## config.mk

```make
export PLATFORM = ihp-sg13g2
export DESIGN_NAME = scariv_br_upd_queue
export DESIGN_NICKNAME = d
export VERILOG_FILES = /design/src/rtl/scariv_bru_pkg.sv /design/src/rtl/scariv_br_upd_age_cmp.sv /design/src/rtl/scariv_br_upd_queue.sv
export SDC_FILE = /design/constraint.sdc
export NUM_CORES = 1
export LEC_CHECK = 0
export ABC_AREA = 1
export BUFFER_PORTS_ARGS = -buffer_cell sg13g2_buf_1
export CAP_MARGIN = 0
export CORE_ASPECT_RATIO = 1.2
export CORE_UTILIZATION = 55
export CTS_BUF_LIST = sg13g2_buf_4
export DETAILED_ROUTE_END_ITERATION = 10
export PLACE_DENSITY = 0.84
export SYNTH_ARGS = -nofsm -noshare
export SYNTH_HDL_FRONTEND = slang
export SYNTH_SLANG_ARGS = --single-unit
```

## constraint.sdc

```tcl
create_clock -name i_clk -period 2 [get_ports i_clk]
set_input_delay 0.2 -clock i_clk [delete_from_list [all_inputs] [get_ports i_clk]]
set_output_delay 0.2 -clock i_clk [all_outputs]
set_load 0.01 [all_outputs]
```

## src/rtl/scariv_bru_pkg.sv

```systemverilog
// Shared BRU definitions: branch-update queue entry layout and the commit-id age ordering.
package scariv_bru_pkg;

  localparam int unsigned CMT_ID_W = 6;
  localparam int unsigned GRP_W    = 4;
  localparam int unsigned VADDR_W  = 39;
  localparam int unsigned BHR_W    = 16;

  typedef struct packed {
    logic                valid;
    logic [CMT_ID_W-1:0] cmt_id;
    logic [GRP_W-1:0]    grp_id;
    logic [VADDR_W-1:0]  pc;
    logic [VADDR_W-1:0]  target;
    logic                taken;
    logic                is_cond;
    logic                mispred;
    logic [BHR_W-1:0]    bhr;
  } br_upd_entry_t;

  // MSB of cmt_id is the ROB wrap bit; inside one group the lower slot is older.
  function automatic logic is_older(input logic [CMT_ID_W-1:0] cmt_a,
                                    input logic [GRP_W-1:0]    grp_a,
                                    input logic [CMT_ID_W-1:0] cmt_b,
                                    input logic [GRP_W-1:0]    grp_b);
    logic                wrap_eq;
    logic [CMT_ID_W-2:0] idx_a;
    logic [CMT_ID_W-2:0] idx_b;
    wrap_eq = (cmt_a[CMT_ID_W-1] == cmt_b[CMT_ID_W-1]);
    idx_a   = cmt_a[CMT_ID_W-2:0];
    idx_b   = cmt_b[CMT_ID_W-2:0];
    if (cmt_a == cmt_b) begin
      return grp_a < grp_b;
    end
    return wrap_eq ? (idx_a < idx_b) : (idx_a > idx_b);
  endfunction

endpackage

```

## src/rtl/scariv_br_upd_age_cmp.sv

```systemverilog
// Combinational age comparator: a_older_o is set when (cmt_a, grp_a) is older than (cmt_b, grp_b).
module scariv_br_upd_age_cmp
  import scariv_bru_pkg::*;
(
  input  logic [CMT_ID_W-1:0] cmt_a_i,
  input  logic [GRP_W-1:0]    grp_a_i,
  input  logic [CMT_ID_W-1:0] cmt_b_i,
  input  logic [GRP_W-1:0]    grp_b_i,
  output logic                a_older_o
);

  assign a_older_o = is_older(cmt_a_i, grp_a_i, cmt_b_i, grp_b_i);

endmodule

```

## src/rtl/scariv_br_upd_queue.sv

```systemverilog
// Branch-update queue: buffers BRU ex3 resolutions and replays them in order to the predictor,
// dropping entries squashed by younger-path flushes.
module scariv_br_upd_queue
  import scariv_bru_pkg::*;
#(
  parameter int unsigned DEPTH = 8
) (
  input  logic                     i_clk,
  input  logic                     i_reset_n,

  input  logic                     i_upd_valid,
  input  logic [CMT_ID_W-1:0]      i_upd_cmt_id,
  input  logic [GRP_W-1:0]         i_upd_grp_id,
  input  logic [VADDR_W-1:0]       i_upd_pc_vaddr,
  input  logic [VADDR_W-1:0]       i_upd_target_vaddr,
  input  logic                     i_upd_taken,
  input  logic                     i_upd_is_cond,
  input  logic                     i_upd_mispred,
  input  logic [BHR_W-1:0]         i_upd_bhr,

  input  logic                     i_flush_valid,
  input  logic                     i_flush_all,
  input  logic [CMT_ID_W-1:0]      i_flush_cmt_id,
  input  logic [GRP_W-1:0]         i_flush_grp_id,

  output logic                     o_pu_valid,
  input  logic                     i_pu_ready,
  output logic [VADDR_W-1:0]       o_pu_pc_vaddr,
  output logic [VADDR_W-1:0]       o_pu_target_vaddr,
  output logic                     o_pu_taken,
  output logic                     o_pu_is_cond,
  output logic                     o_pu_mispred,
  output logic [BHR_W-1:0]         o_pu_bhr,

  output logic [$clog2(DEPTH):0]   o_count,
  output logic                     o_overflow
);

  localparam int unsigned AW = $clog2(DEPTH);

  br_upd_entry_t entries_q [DEPTH];
  logic [AW:0]   head_q, head_d;
  logic [AW:0]   tail_q, tail_d;
  logic          overflow_q;

  logic          full;
  logic          empty;
  br_upd_entry_t head_ent;
  logic          pop;
  logic          skip;
  logic          flush_all;
  logic          flush_part;
  logic          upd_younger;
  logic          push;
  logic [DEPTH-1:0] ent_younger;

  assign full  = (head_q[AW] != tail_q[AW]) && (head_q[AW-1:0] == tail_q[AW-1:0]);
  assign empty = (head_q == tail_q);

  assign head_ent = entries_q[head_q[AW-1:0]];
  assign pop      = o_pu_valid && i_pu_ready;
  assign skip     = !empty && !head_ent.valid;

  assign flush_all  = i_flush_valid && i_flush_all;
  assign flush_part = i_flush_valid && !i_flush_all;

  scariv_br_upd_age_cmp u_upd_age (
    .cmt_a_i   (i_flush_cmt_id),
    .grp_a_i   (i_flush_grp_id),
    .cmt_b_i   (i_upd_cmt_id),
    .grp_b_i   (i_upd_grp_id),
    .a_older_o (upd_younger)
  );

  for (genvar i = 0; i < DEPTH; i++) begin : g_age
    scariv_br_upd_age_cmp u_ent_age (
      .cmt_a_i   (i_flush_cmt_id),
      .grp_a_i   (i_flush_grp_id),
      .cmt_b_i   (entries_q[i].cmt_id),
      .grp_b_i   (entries_q[i].grp_id),
      .a_older_o (ent_younger[i])
    );
  end

  // A full queue stays full for this cycle even if the head pops.
  assign push = i_upd_valid && !full && !flush_all && !(flush_part && upd_younger);

  always_comb begin
    head_d = head_q;
    if (pop || skip) begin
      head_d = head_q + {{AW{1'b0}}, 1'b1};
    end
    tail_d = tail_q;
    if (flush_all) begin
      // Track head_d so a pop completing alongside the flush leaves the queue empty.
      tail_d = head_d;
    end else if (push) begin
      tail_d = tail_q + {{AW{1'b0}}, 1'b1};
    end
  end

  always_ff @(posedge i_clk) begin
    if (!i_reset_n) begin
      head_q     <= '0;
      tail_q     <= '0;
      overflow_q <= 1'b0;
      for (int i = 0; i < DEPTH; i++) begin
        entries_q[i] <= '0;
      end
    end else begin
      head_q <= head_d;
      tail_q <= tail_d;
      if (i_upd_valid && full) begin
        overflow_q <= 1'b1;
      end
      for (int i = 0; i < DEPTH; i++) begin
        if (flush_all || (flush_part && ent_younger[i])) begin
          entries_q[i].valid <= 1'b0;
        end
      end
      if (push) begin
        entries_q[tail_q[AW-1:0]] <= '{valid:   1'b1,
                                       cmt_id:  i_upd_cmt_id,
                                       grp_id:  i_upd_grp_id,
                                       pc:      i_upd_pc_vaddr,
                                       target:  i_upd_target_vaddr,
                                       taken:   i_upd_taken,
                                       is_cond: i_upd_is_cond,
                                       mispred: i_upd_mispred,
                                       bhr:     i_upd_bhr};
      end
    end
  end

  assign o_pu_valid        = head_ent.valid && !empty;
  assign o_pu_pc_vaddr     = head_ent.pc;
  assign o_pu_target_vaddr = head_ent.target;
  assign o_pu_taken        = head_ent.taken;
  assign o_pu_is_cond      = head_ent.is_cond;
  assign o_pu_mispred      = head_ent.mispred;
  assign o_pu_bhr          = head_ent.bhr;

  assign o_count    = tail_q - head_q;
  assign o_overflow = overflow_q;

endmodule

```

==> results of run 1 <==
## worst max-delay path, delay by kind of cell, from the launching register on
family,cells,cell delay [ns]
buffers and inverters,8,0.72
AO/OA/AOI/OAI,3,0.28
flip-flops,1,0.22
AND/OR/NAND/NOR,1,0.09
## routing by layer
metal   track usage (%)  share of wire [%]
Metal2             38.5                 50
Metal5           0.0112               0.13
Metal3             20.7                 39
Metal4             1.11                 10
## cells by family (layout without fill, tap and decap cells)
logic type | after synthesis | in the layout | synth area share (%)
xor gates and xnor gates | 20 | 20 | 0.343
other | 1 | 873 | 0.00858
AOI/OAI and AO/OA | 565 | 565 | 7.49
DFF | 873 | 873 | 50.6
and+or+nand+nor | 3057 | 3057 | 30.2
buffers and inverters | 782 | 1749 | 9.75
muxes | 74 | 74 | 1.59
## cells in the final DEF, fill, tap and decap left out
master / n
a21o_1: 47
a21oi_1: 104
a21oi_2: 48
a221oi_1: 158
a22oi_1: 93
and2_1: 3
and3_1: 4
buf_1: 602
buf_16: 86
buf_2: 223
buf_4: 291
buf_8: 208
dfrbpq_1: 869
dfrbpq_2: 4
dlygate4sd3_1: 109
inv_1: 199
inv_16: 1
inv_2: 23
inv_4: 6
inv_8: 1
mux2_1: 74
nand2_1: 1165
nand2_2: 8
nand2b_1: 123
nand2b_2: 1
nand3_1: 1586
nand3b_1: 5
nand4_1: 2
nor2_1: 75
nor2_2: 9
nor2b_1: 39
nor2b_2: 6
nor3_1: 14
nor3_2: 3
nor4_1: 4
nor4_2: 10
o21ai_1: 115
tiehi: 873
xnor2_1: 12
xor2_1: 8
## worst paths after layout
check                          endpoint  slack [ns]  cells after the start
setup / recovery  o_pu_target_vaddr[15]       -0.15                     12
hold / removal                tail_q[1]        0.09                      6
setup reg to reg      entries_q[0][106]        0.03                     16
hold reg to reg        entries_q[7][54]        0.29                      2
## final cells by class
cell class	count	area share, %
Tie cell	873	6.00
Sequential cell	873	40.5
Multi-Input combinational cell	3716	32.1
Inverter	146	0.821
Timing Repair Buffer	1310	17.2
Clock inverter	84	0.474
Clock buffer	209	2.87
## power by group through the flow
stage	combinational (mW)	sequential (mW)	clock (mW)
2_1_floorplan	4.56	24.7	0
3_3_place_gp	7.52	24.7	0
5_1_grt	11.4	24.4	9.19
3_5_place_dp	7.66	24.7	0
6_report	10.7	24.4	8.55
4_1_cts	9.53	24.4	8.42
## what timing repair did
action,4_1_cts,5_1_grt
pin swaps,113,105
setup buffers,26,47
endpoints found under the hold margin,857,0
hold buffers,109,0
resized for setup,464,158
endpoints found under the setup margin,175,626
## sequential cells by signal (all words and copies together), names as in the netlist
signal      count
tail_q          4
entries_q     864
head_q          4
o_overflow      1
## metrics by stage
step	total power, mW	util, %	instances	worst slack, ns	hold slack, ns
5_1_grt	45.0	69.2	7211	-0.341	0.0177
6_report	43.7	69.2	7211	-0.150	0.0907
2_1_floorplan	29.2	-	6244	0.317	0.263
4_1_cts	42.4	68.0	7168	-0.187	0.0256
3_5_place_dp	32.4	62.8	6740	-0.417	0.277
3_3_place_gp	32.2	62.8	6739	-0.186	0.274
==> flow_summary.ini, run 1 <==
[synthesis]
synth.largest_area_cell = dfrbpq_1
yosysSeqAreaShare_pct = 50.6
synth_area_leaders = dfrbpq_1 (51%), nand3_1 (17%), nand2_1 (10%), buf_1 (3.5%), buf_8 (3.0%)
ys.flop_type = dfrbpq_1
ys_warn_count = 1
yosysUniqueCellTypes = 34
ys_seq_elements = 873
avgSynthCellArea_sq_um = 15.7
netlist_area_sq_um = 84600
post-synth-top-count-cell = nand3_1
syn_inst = 5372
synthDominantCellAreaShare_pct = 50.6
synthTopCellsByCount = nand3_1 (1586), nand2_1 (1169), dfrbpq_1 (873), buf_1 (404), a221oi_1 (158)

[final_layout]
area_delta_synth_final_pct = 24.9
seqCellArea_sq_um = 42800
drive_gt1_share_pct = 12.9
final_area_sq_um = 106000
fill_cells = 6788
num_antenna_cells = 0
multiInputGateArea_sq_um = 34000
layout.nets = 7241

[min_path]
holdCritStartpoint = i_flush_all
hold_path.class = in -> reg

[floorplan]
die_h_um = 465
ios = 226
die_area_sq_um = 183000
taps = 0
initial_core_util_pct = 55.4
row_count = 113
fp.coreArea_sq_um = 153000
die_w_um = 393

[timing]
rsz0062_at_grt = yes
max_freq_mhz = 465
tightest_slew_ns = 0.339
fin_crit_ns = 2.15
drv_fanout = 1
clock_skew_ns = 0.0252
setup_slack_ns = -0.150
drv_slew = 0
finalSetupViolCount = 79
post-route-period-util_pct = 108
hold_violations = 0
tns_ns = -4.40
slew_headroom_pct = 86.5

[power_and_ir_drop]
p_sw_mw = 10.5
p_sw_share_pct = 24.0
pwr-share-comb_pct = 24.6
peakVddDrop_uv = 8560
power_density_nw_per_um2 = 414
pwr-share-clk_pct = 19.6
power.internal_mw = 33.2
p_seq_share_pct = 55.9
leakage_nw = 3720

[clock_tree]
htree_levels = 5
clock_tree.buffer_depth = 4
path_clk_slew_ns = 0.05
numCtsBuffers = 198
cts_root_buffer = buf_4
cts.sinks = 873
clock_latency_ns = 0.63
tritoncts = built

[drt]
drt-metal2-wl_mm = 108
viasPerCell = 6.33
wirelength_mm = 214
first_pass_iters = 5
metal3_length_mm = 84.3
postRouteAntennaNets = 0
wl_per_cell_um = 29.7
vias = 45674
wl_metal4_mm = 21.7
drt_iter0_drc = 4254
drcViolationCount = 0

[run_status]
violations = fanout limit, setup timing
outcome = finished, violations left

[setup_path]
crit_start = head_q[0]
startpoint_type = flip-flop
worst-path-max-fanout = 8
timing.rr.start = head_q[0]
crit_arrival_ns = 1.95
critPathKind = reg -> out
path_cells = buf_8 > buf_16 > nor2_2 > buf_8 > buf_16 > buf_16 > buf_1 > buf_8 > a21o_1 > a221oi_1 > a21oi_1 > buf_2
cpPeakStageDelay_ns = 0.22
worst_path_max_delay_cell = dfrbpq_2
critPathCaptureType = output port
crit_required_ns = 1.80

[global_routing]
grt_max_degree = 17
grt_first_pass_wirelength_mm = 319
grt_overflow_total = 0
grt_pass1_vias = 43112
grt_antenna_before_repair = 2
grtUsageTotal_pct = 14.6

[placed_design]
portBuffers = 225
placed_area_sq_um = 96000
dpl.hpwl_mm = 156
gp_congestion = 0.492

[job]
maxCapViolCount = 0
Note: power is estimated with default switching activity, not from simulation.
==> run 2, diff against run 1 <==
- PLACE_DENSITY: 0.84 -> 0.85
- SYNTH_HIERARCHICAL: default -> 1
==> flow_summary.ini, run 2 <==
[run_status]
outcome = finished, violations left
violations = fanout limit, setup timing

[power_and_ir_drop]
peakVddDrop_uv = 8250
leakage_nw = 3350
p_seq_share_pct = 54.1
p_sw_mw = 11.2
power_density_nw_per_um2 = 454
pwr-share-clk_pct = 18.9
power.internal_mw = 34.4
p_sw_share_pct = 24.6
pwr-share-comb_pct = 27.0

[setup_path]
worst-path-max-fanout = 6
critPathCaptureType = output port
crit_required_ns = 1.80
timing.rr.start = head_q[1]
crit_start = head_q[0]
startpoint_type = flip-flop
crit_arrival_ns = 1.93
critPathKind = reg -> out

[timing]
whs_ns = 0.138
hold_violations = 0
drv_slew = 0
max_freq_mhz = 469
drv_fanout = 1
setup_slack_ns = -0.130
tightest_slew_ns = 0.284
rsz0062_at_grt = yes
post-route-period-util_pct = 106
clock_skew_ns = 0.0285
fin_crit_ns = 2.13
finalSetupViolCount = 35
slew_headroom_pct = 88.7
tns_ns = -1.15

[final_layout]
largestRegisters = entries_q (864), head_q (4), tail_q (4)
largest_reg_flops = 864
drive_gt1_share_pct = 17.0
final_cell_mix = o21ai_1 (1060), tiehi (873), dfrbpq_1 (870)
top_register = entries_q
layout.nets = 6619
num_antenna_cells = 0
fill_cells = 5440
area_delta_synth_final_pct = 29.8
final_common_cell = o21ai_1

[synthesis]
synth_compound_area_share_pct = 20.0
muxShareOfSynthArea_pct = 0
synth.largest_area_cell = dfrbpq_1
yosysSeqAreaShare_pct = 55.2
synth_area_leaders = dfrbpq_1 (55%), o21ai_1 (12%), nand2_1 (6.1%), nand3_1 (5.1%), inv_1 (3.0%)
ys_warn_count = 12
syn_inst = 4705
ys_seq_elements = 873
post-synth-top-count-cell = o21ai_1
synthDominantCellAreaShare_pct = 55.2
netlist_area_sq_um = 77500
yosysUniqueCellTypes = 31
synth_comb_area_leader = compound AO/OA/AOI/OAI gates
synthTopCellsByCount = o21ai_1 (1060), dfrbpq_1 (873), nand2_1 (648), nand3_1 (435), inv_1 (420)
synth_simple_gate_area_share_pct = 14.2
ys.flop_type = dfrbpq_1
avgSynthCellArea_sq_um = 16.5
synth_xor_xnor_area_share_pct = 0.300

[drt]
first_pass_iters = 5
vias = 43496
postRouteAntennaNets = 0
wirelength_mm = 215
drcViolationCount = 0
drt_iter0_drc = 4670
viasPerCell = 6.59
wl_per_cell_um = 32.6

[floorplan]
die_h_um = 446
die_w_um = 378
ios = 226
row_count = 108
fp.coreArea_sq_um = 140000
taps = 0
initial_core_util_pct = 55.5
die_area_sq_um = 169000

[clock_tree]
clock_tree.buffer_depth = 4
numCtsBuffers = 195
cts.sinks = 873
cts_root_buffer = buf_4
clock_latency_ns = 0.64
path_clk_slew_ns = 0.05
tritoncts = built
htree_levels = 5

[global_routing]
grt_overflow_total = 0
grtUsageTotal_pct = 14.7
grt_pass1_vias = 39375
grt_first_pass_wirelength_mm = 293
grt_antenna_before_repair = 0
grt_max_degree = 17

[placed_design]
portBuffers = 225
dp_worst_setup_slack_ns = -0.161
gp_congestion = 0.513
dpl.hpwl_mm = 140

[min_path]
holdCritStartpoint = i_upd_bhr[8]
hold_path.class = in -> reg

[job]
maxCapViolCount = 0
run 2: changes by cell type after synthesis, moves of 34 or more:
cell,delta
a21oi_1,+94
buf_1,-195
inv_1,+278
inv_2,+50
mux2_1,-74
nand2_1,-521
nand2_2,+70
nand2b_1,-109
nand3_1,-1151
nor2b_1,-34
o21ai_1,+945
run 2: worst paths after layout:
check | endpoint | slack (ns) | depth (start not counted)
hold reg to reg | entries_q[3][58] | 0.30 | 2
setup reg to reg | entries_q[3][62] | 0 | 15
hold / removal | entries_q[5][8] | 0.14 | 4
setup / recovery | o_pu_pc_vaddr[29] | -0.13 | 10
run 2: layout make-up:
class	count	area, sq um	share of cell area [%]
sequential	873	42800	42.5
timing repair buffer	1137	18000	17.9
clock buffer	209	3030	3.02
inverter	477	2760	2.74
multi-input combinational	2939	27100	27.0
clock inverter	89	532	0.529
tie	873	6340	6.30
run 2: logic make-up after synthesis:
family / after synthesis
AND/OR/NAND/NOR: 1331
AO/OA/AOI/OAI: 1592
XOR/XNOR: 16
other: 1
flip-flops: 873
buffers and inverters: 892
run 2: layer usage:
layer	track usage, %	vias to the layer above	wire length, um
Metal3	21.1	3551	83100
Metal5	0.0344	-	754
Metal4	1.91	87	28100
Metal1	-	19594	-
Metal2	37.7	20264	103000
run 2: what timing repair did:
item,in CTS,in global routing
hold buffers,112,0
pin swaps,122,173
endpoints found under the setup margin,99,298
resized for setup,556,223
setup buffers,34,70
endpoints found under the hold margin,863,0
run 2: worst max-delay path: stages, from the launching register on:
cell and delay, ns:
dfrbpq_2 0.28, inv_4 0.06, buf_1 0.08, buf_8 0.08, buf_8 0.09, buf_16 0.08
nand2_1 0.04, o21ai_1 0.08, a221oi_1 0.27, a21oi_2 0.13, buf_2 0.12
run 2: through the flow:
step | cell area, sq um | cells | power (mW) | util [%]
after floorplan | 83800 | 5577 | 29.2 | -
after global placement | 89100 | 6092 | 32.2 | 63.8
after detailed placement | 89100 | 6092 | 32.4 | 63.8
after CTS | 98000 | 6535 | 43.1 | 70.1
after global routing | 101000 | 6597 | 46.9 | 72.0
final | 101000 | 6597 | 45.7 | 72.0
run 2: power groups by stage:
stage                     combinational (mW)  sequential [mW]  clock [mW]
after floorplan                         4.32             24.9           0
after global placement                  7.25             25.0           0
after detailed placement                7.42             25.0           0
after CTS                               10.1             24.7        8.37
after global routing                    13.0             24.7        9.19
final                                   12.3             24.7        8.65
==> run 3, diff against run 2 <==
- CORE_ASPECT_RATIO: 1.2 -> 1.25
==> flow_summary.ini, run 3 (same netlist as run 2, synthesis figures left out) <==
[timing]
post-route-period-util_pct = 106
drv_fanout = 1
clock_skew_ns = 0.0297
hold_violations = 0
slew_headroom_pct = 87.1
tightest_slew_ns = 0.324
drv_slew = 0
rsz0062_at_grt = yes
fin_crit_ns = 2.12
finalSetupViolCount = 73
max_freq_mhz = 472
setup_slack_ns = -0.120

[clock_tree]
clock_tree.buffer_depth = 4
htree_levels = 5
clock_latency_ns = 0.64
path_clk_slew_ns = 0.05
numCtsBuffers = 194
cts_root_buffer = buf_4
cts.sinks = 873
tritoncts = built

[global_routing]
grt_antenna_before_repair = 0
grt_max_degree = 17
grtUsageTotal_pct = 15.0
grt_first_pass_wirelength_mm = 299
grt_overflow_total = 0
grt_pass1_vias = 40079

[setup_path]
startpoint_type = flip-flop
crit_start = head_q[0]
worst-path-max-fanout = 7
critPathKind = reg -> out
timing.rr.start = head_q[1]
crit_arrival_ns = 1.92
crit_required_ns = 1.80
critPathCaptureType = output port

[job]
maxCapViolCount = 0

[floorplan]
ios = 226
die_w_um = 371
die_area_sq_um = 169000
initial_core_util_pct = 55.6
die_h_um = 455
row_count = 110
taps = 0
fp.coreArea_sq_um = 139000

[drt]
viasPerCell = 6.50
drcViolationCount = 0
first_pass_iters = 5
wirelength_mm = 208
drt_iter0_drc = 4526
vias = 42778
wl_per_cell_um = 31.6
postRouteAntennaNets = 0

[final_layout]
num_antenna_cells = 0
final_common_cell = o21ai_1
largest_reg_flops = 864
fill_cells = 5573
layout.nets = 6598
drive_gt1_share_pct = 16.2
area_delta_synth_final_pct = 27.9
final_cell_mix = o21ai_1 (1060), tiehi (873), dfrbpq_1 (870)
final_cells = 6577
largestRegisters = entries_q (864), head_q (4), tail_q (4)
top_register = entries_q

[placed_design]
dp_worst_setup_slack_ns = -0.132
gp_congestion = 0.514
portBuffers = 225
numPlacedInstances = 6114
dpl.hpwl_mm = 141

[min_path]
hold_path.class = in -> reg
holdCritStartpoint = i_upd_pc_vaddr[2]

[run_status]
outcome = finished, violations left
violations = fanout limit, setup timing

[power_and_ir_drop]
leakage_nw = 3350
peakVddDrop_uv = 13500
power_density_nw_per_um2 = 444
-- run 3: through the flow --
step           hold slack (ns)  util, %  power (mW)  area [sq um]  setup TNS (ns)
3_5_place_dp             0.280     64.3        32.6         89600          -25.76
2_1_floorplan            0.267        -        29.2         83800               0
3_3_place_gp             0.276     64.3        32.3         89600           -7.07
4_1_cts              0.0000455     70.3        42.7         97900           -5.68
6_report                 0.127     71.2        44.0         99100           -2.27
5_1_grt                0.00265     71.2        45.3         99100          -24.31
-- run 3: power breakdown --
group          total [mW]  switching (mW)  internal [mW]
registers            24.7           0.247           24.4
logic                10.6            5.91           4.73
clock network        8.71            4.69           4.02
-- run 3: repair_timing --
action                                 CTS  global route
gates resized for setup                477           111
setup buffers                           25            31
endpoints found under the hold margin  843             8
pin swaps                              119            99
hold buffers                           112             1
setup endpoints to repair              100           374
-- run 3: worst max-delay path: stages (launching register included) --
cell and delay (ns):
dfrbpq_2 0.21, buf_16 0.09, buf_16 0.08, buf_16 0.08, buf_1 0.12, buf_4 0.15, nand2_1 0.08, o21ai_1 0.07
a221oi_1 0.13, nor2_2 0.13, buf_2 0.13
-- run 3: final cells by class --
| class | instances | area, sq um | share of cell area [%] |
|---|---|---|---|
| Sequential cell | 873 | 42800 | 43.1 |
| Multi-Input combinational cell | 2939 | 27000 | 27.2 |
| Timing Repair Buffer | 1117 | 16700 | 16.9 |
| Tie cell | 873 | 6340 | 6.39 |
| Clock buffer | 209 | 3030 | 3.06 |
| Inverter | 477 | 2760 | 2.79 |
| Clock inverter | 89 | 546 | 0.551 |
-- run 3: routing by layer --
metal	wire, um	GRT usage (%)
Metal4	24300	2.06
Metal5	585	0.0709
Metal3	80700	21.1
Metal2	102000	38.4
-- run 3: final timing paths --
kind / endpoint / slack [ns] / depth (start not counted)
worst max-delay path: o_pu_target_vaddr[37] / -0.12 / 10
worst min-delay path: entries_q[1][60] / 0.13 / 4
worst max register to register: entries_q[4][43] / 0.07 / 14
worst min register to register: entries_q[3][83] / 0.29 / 2
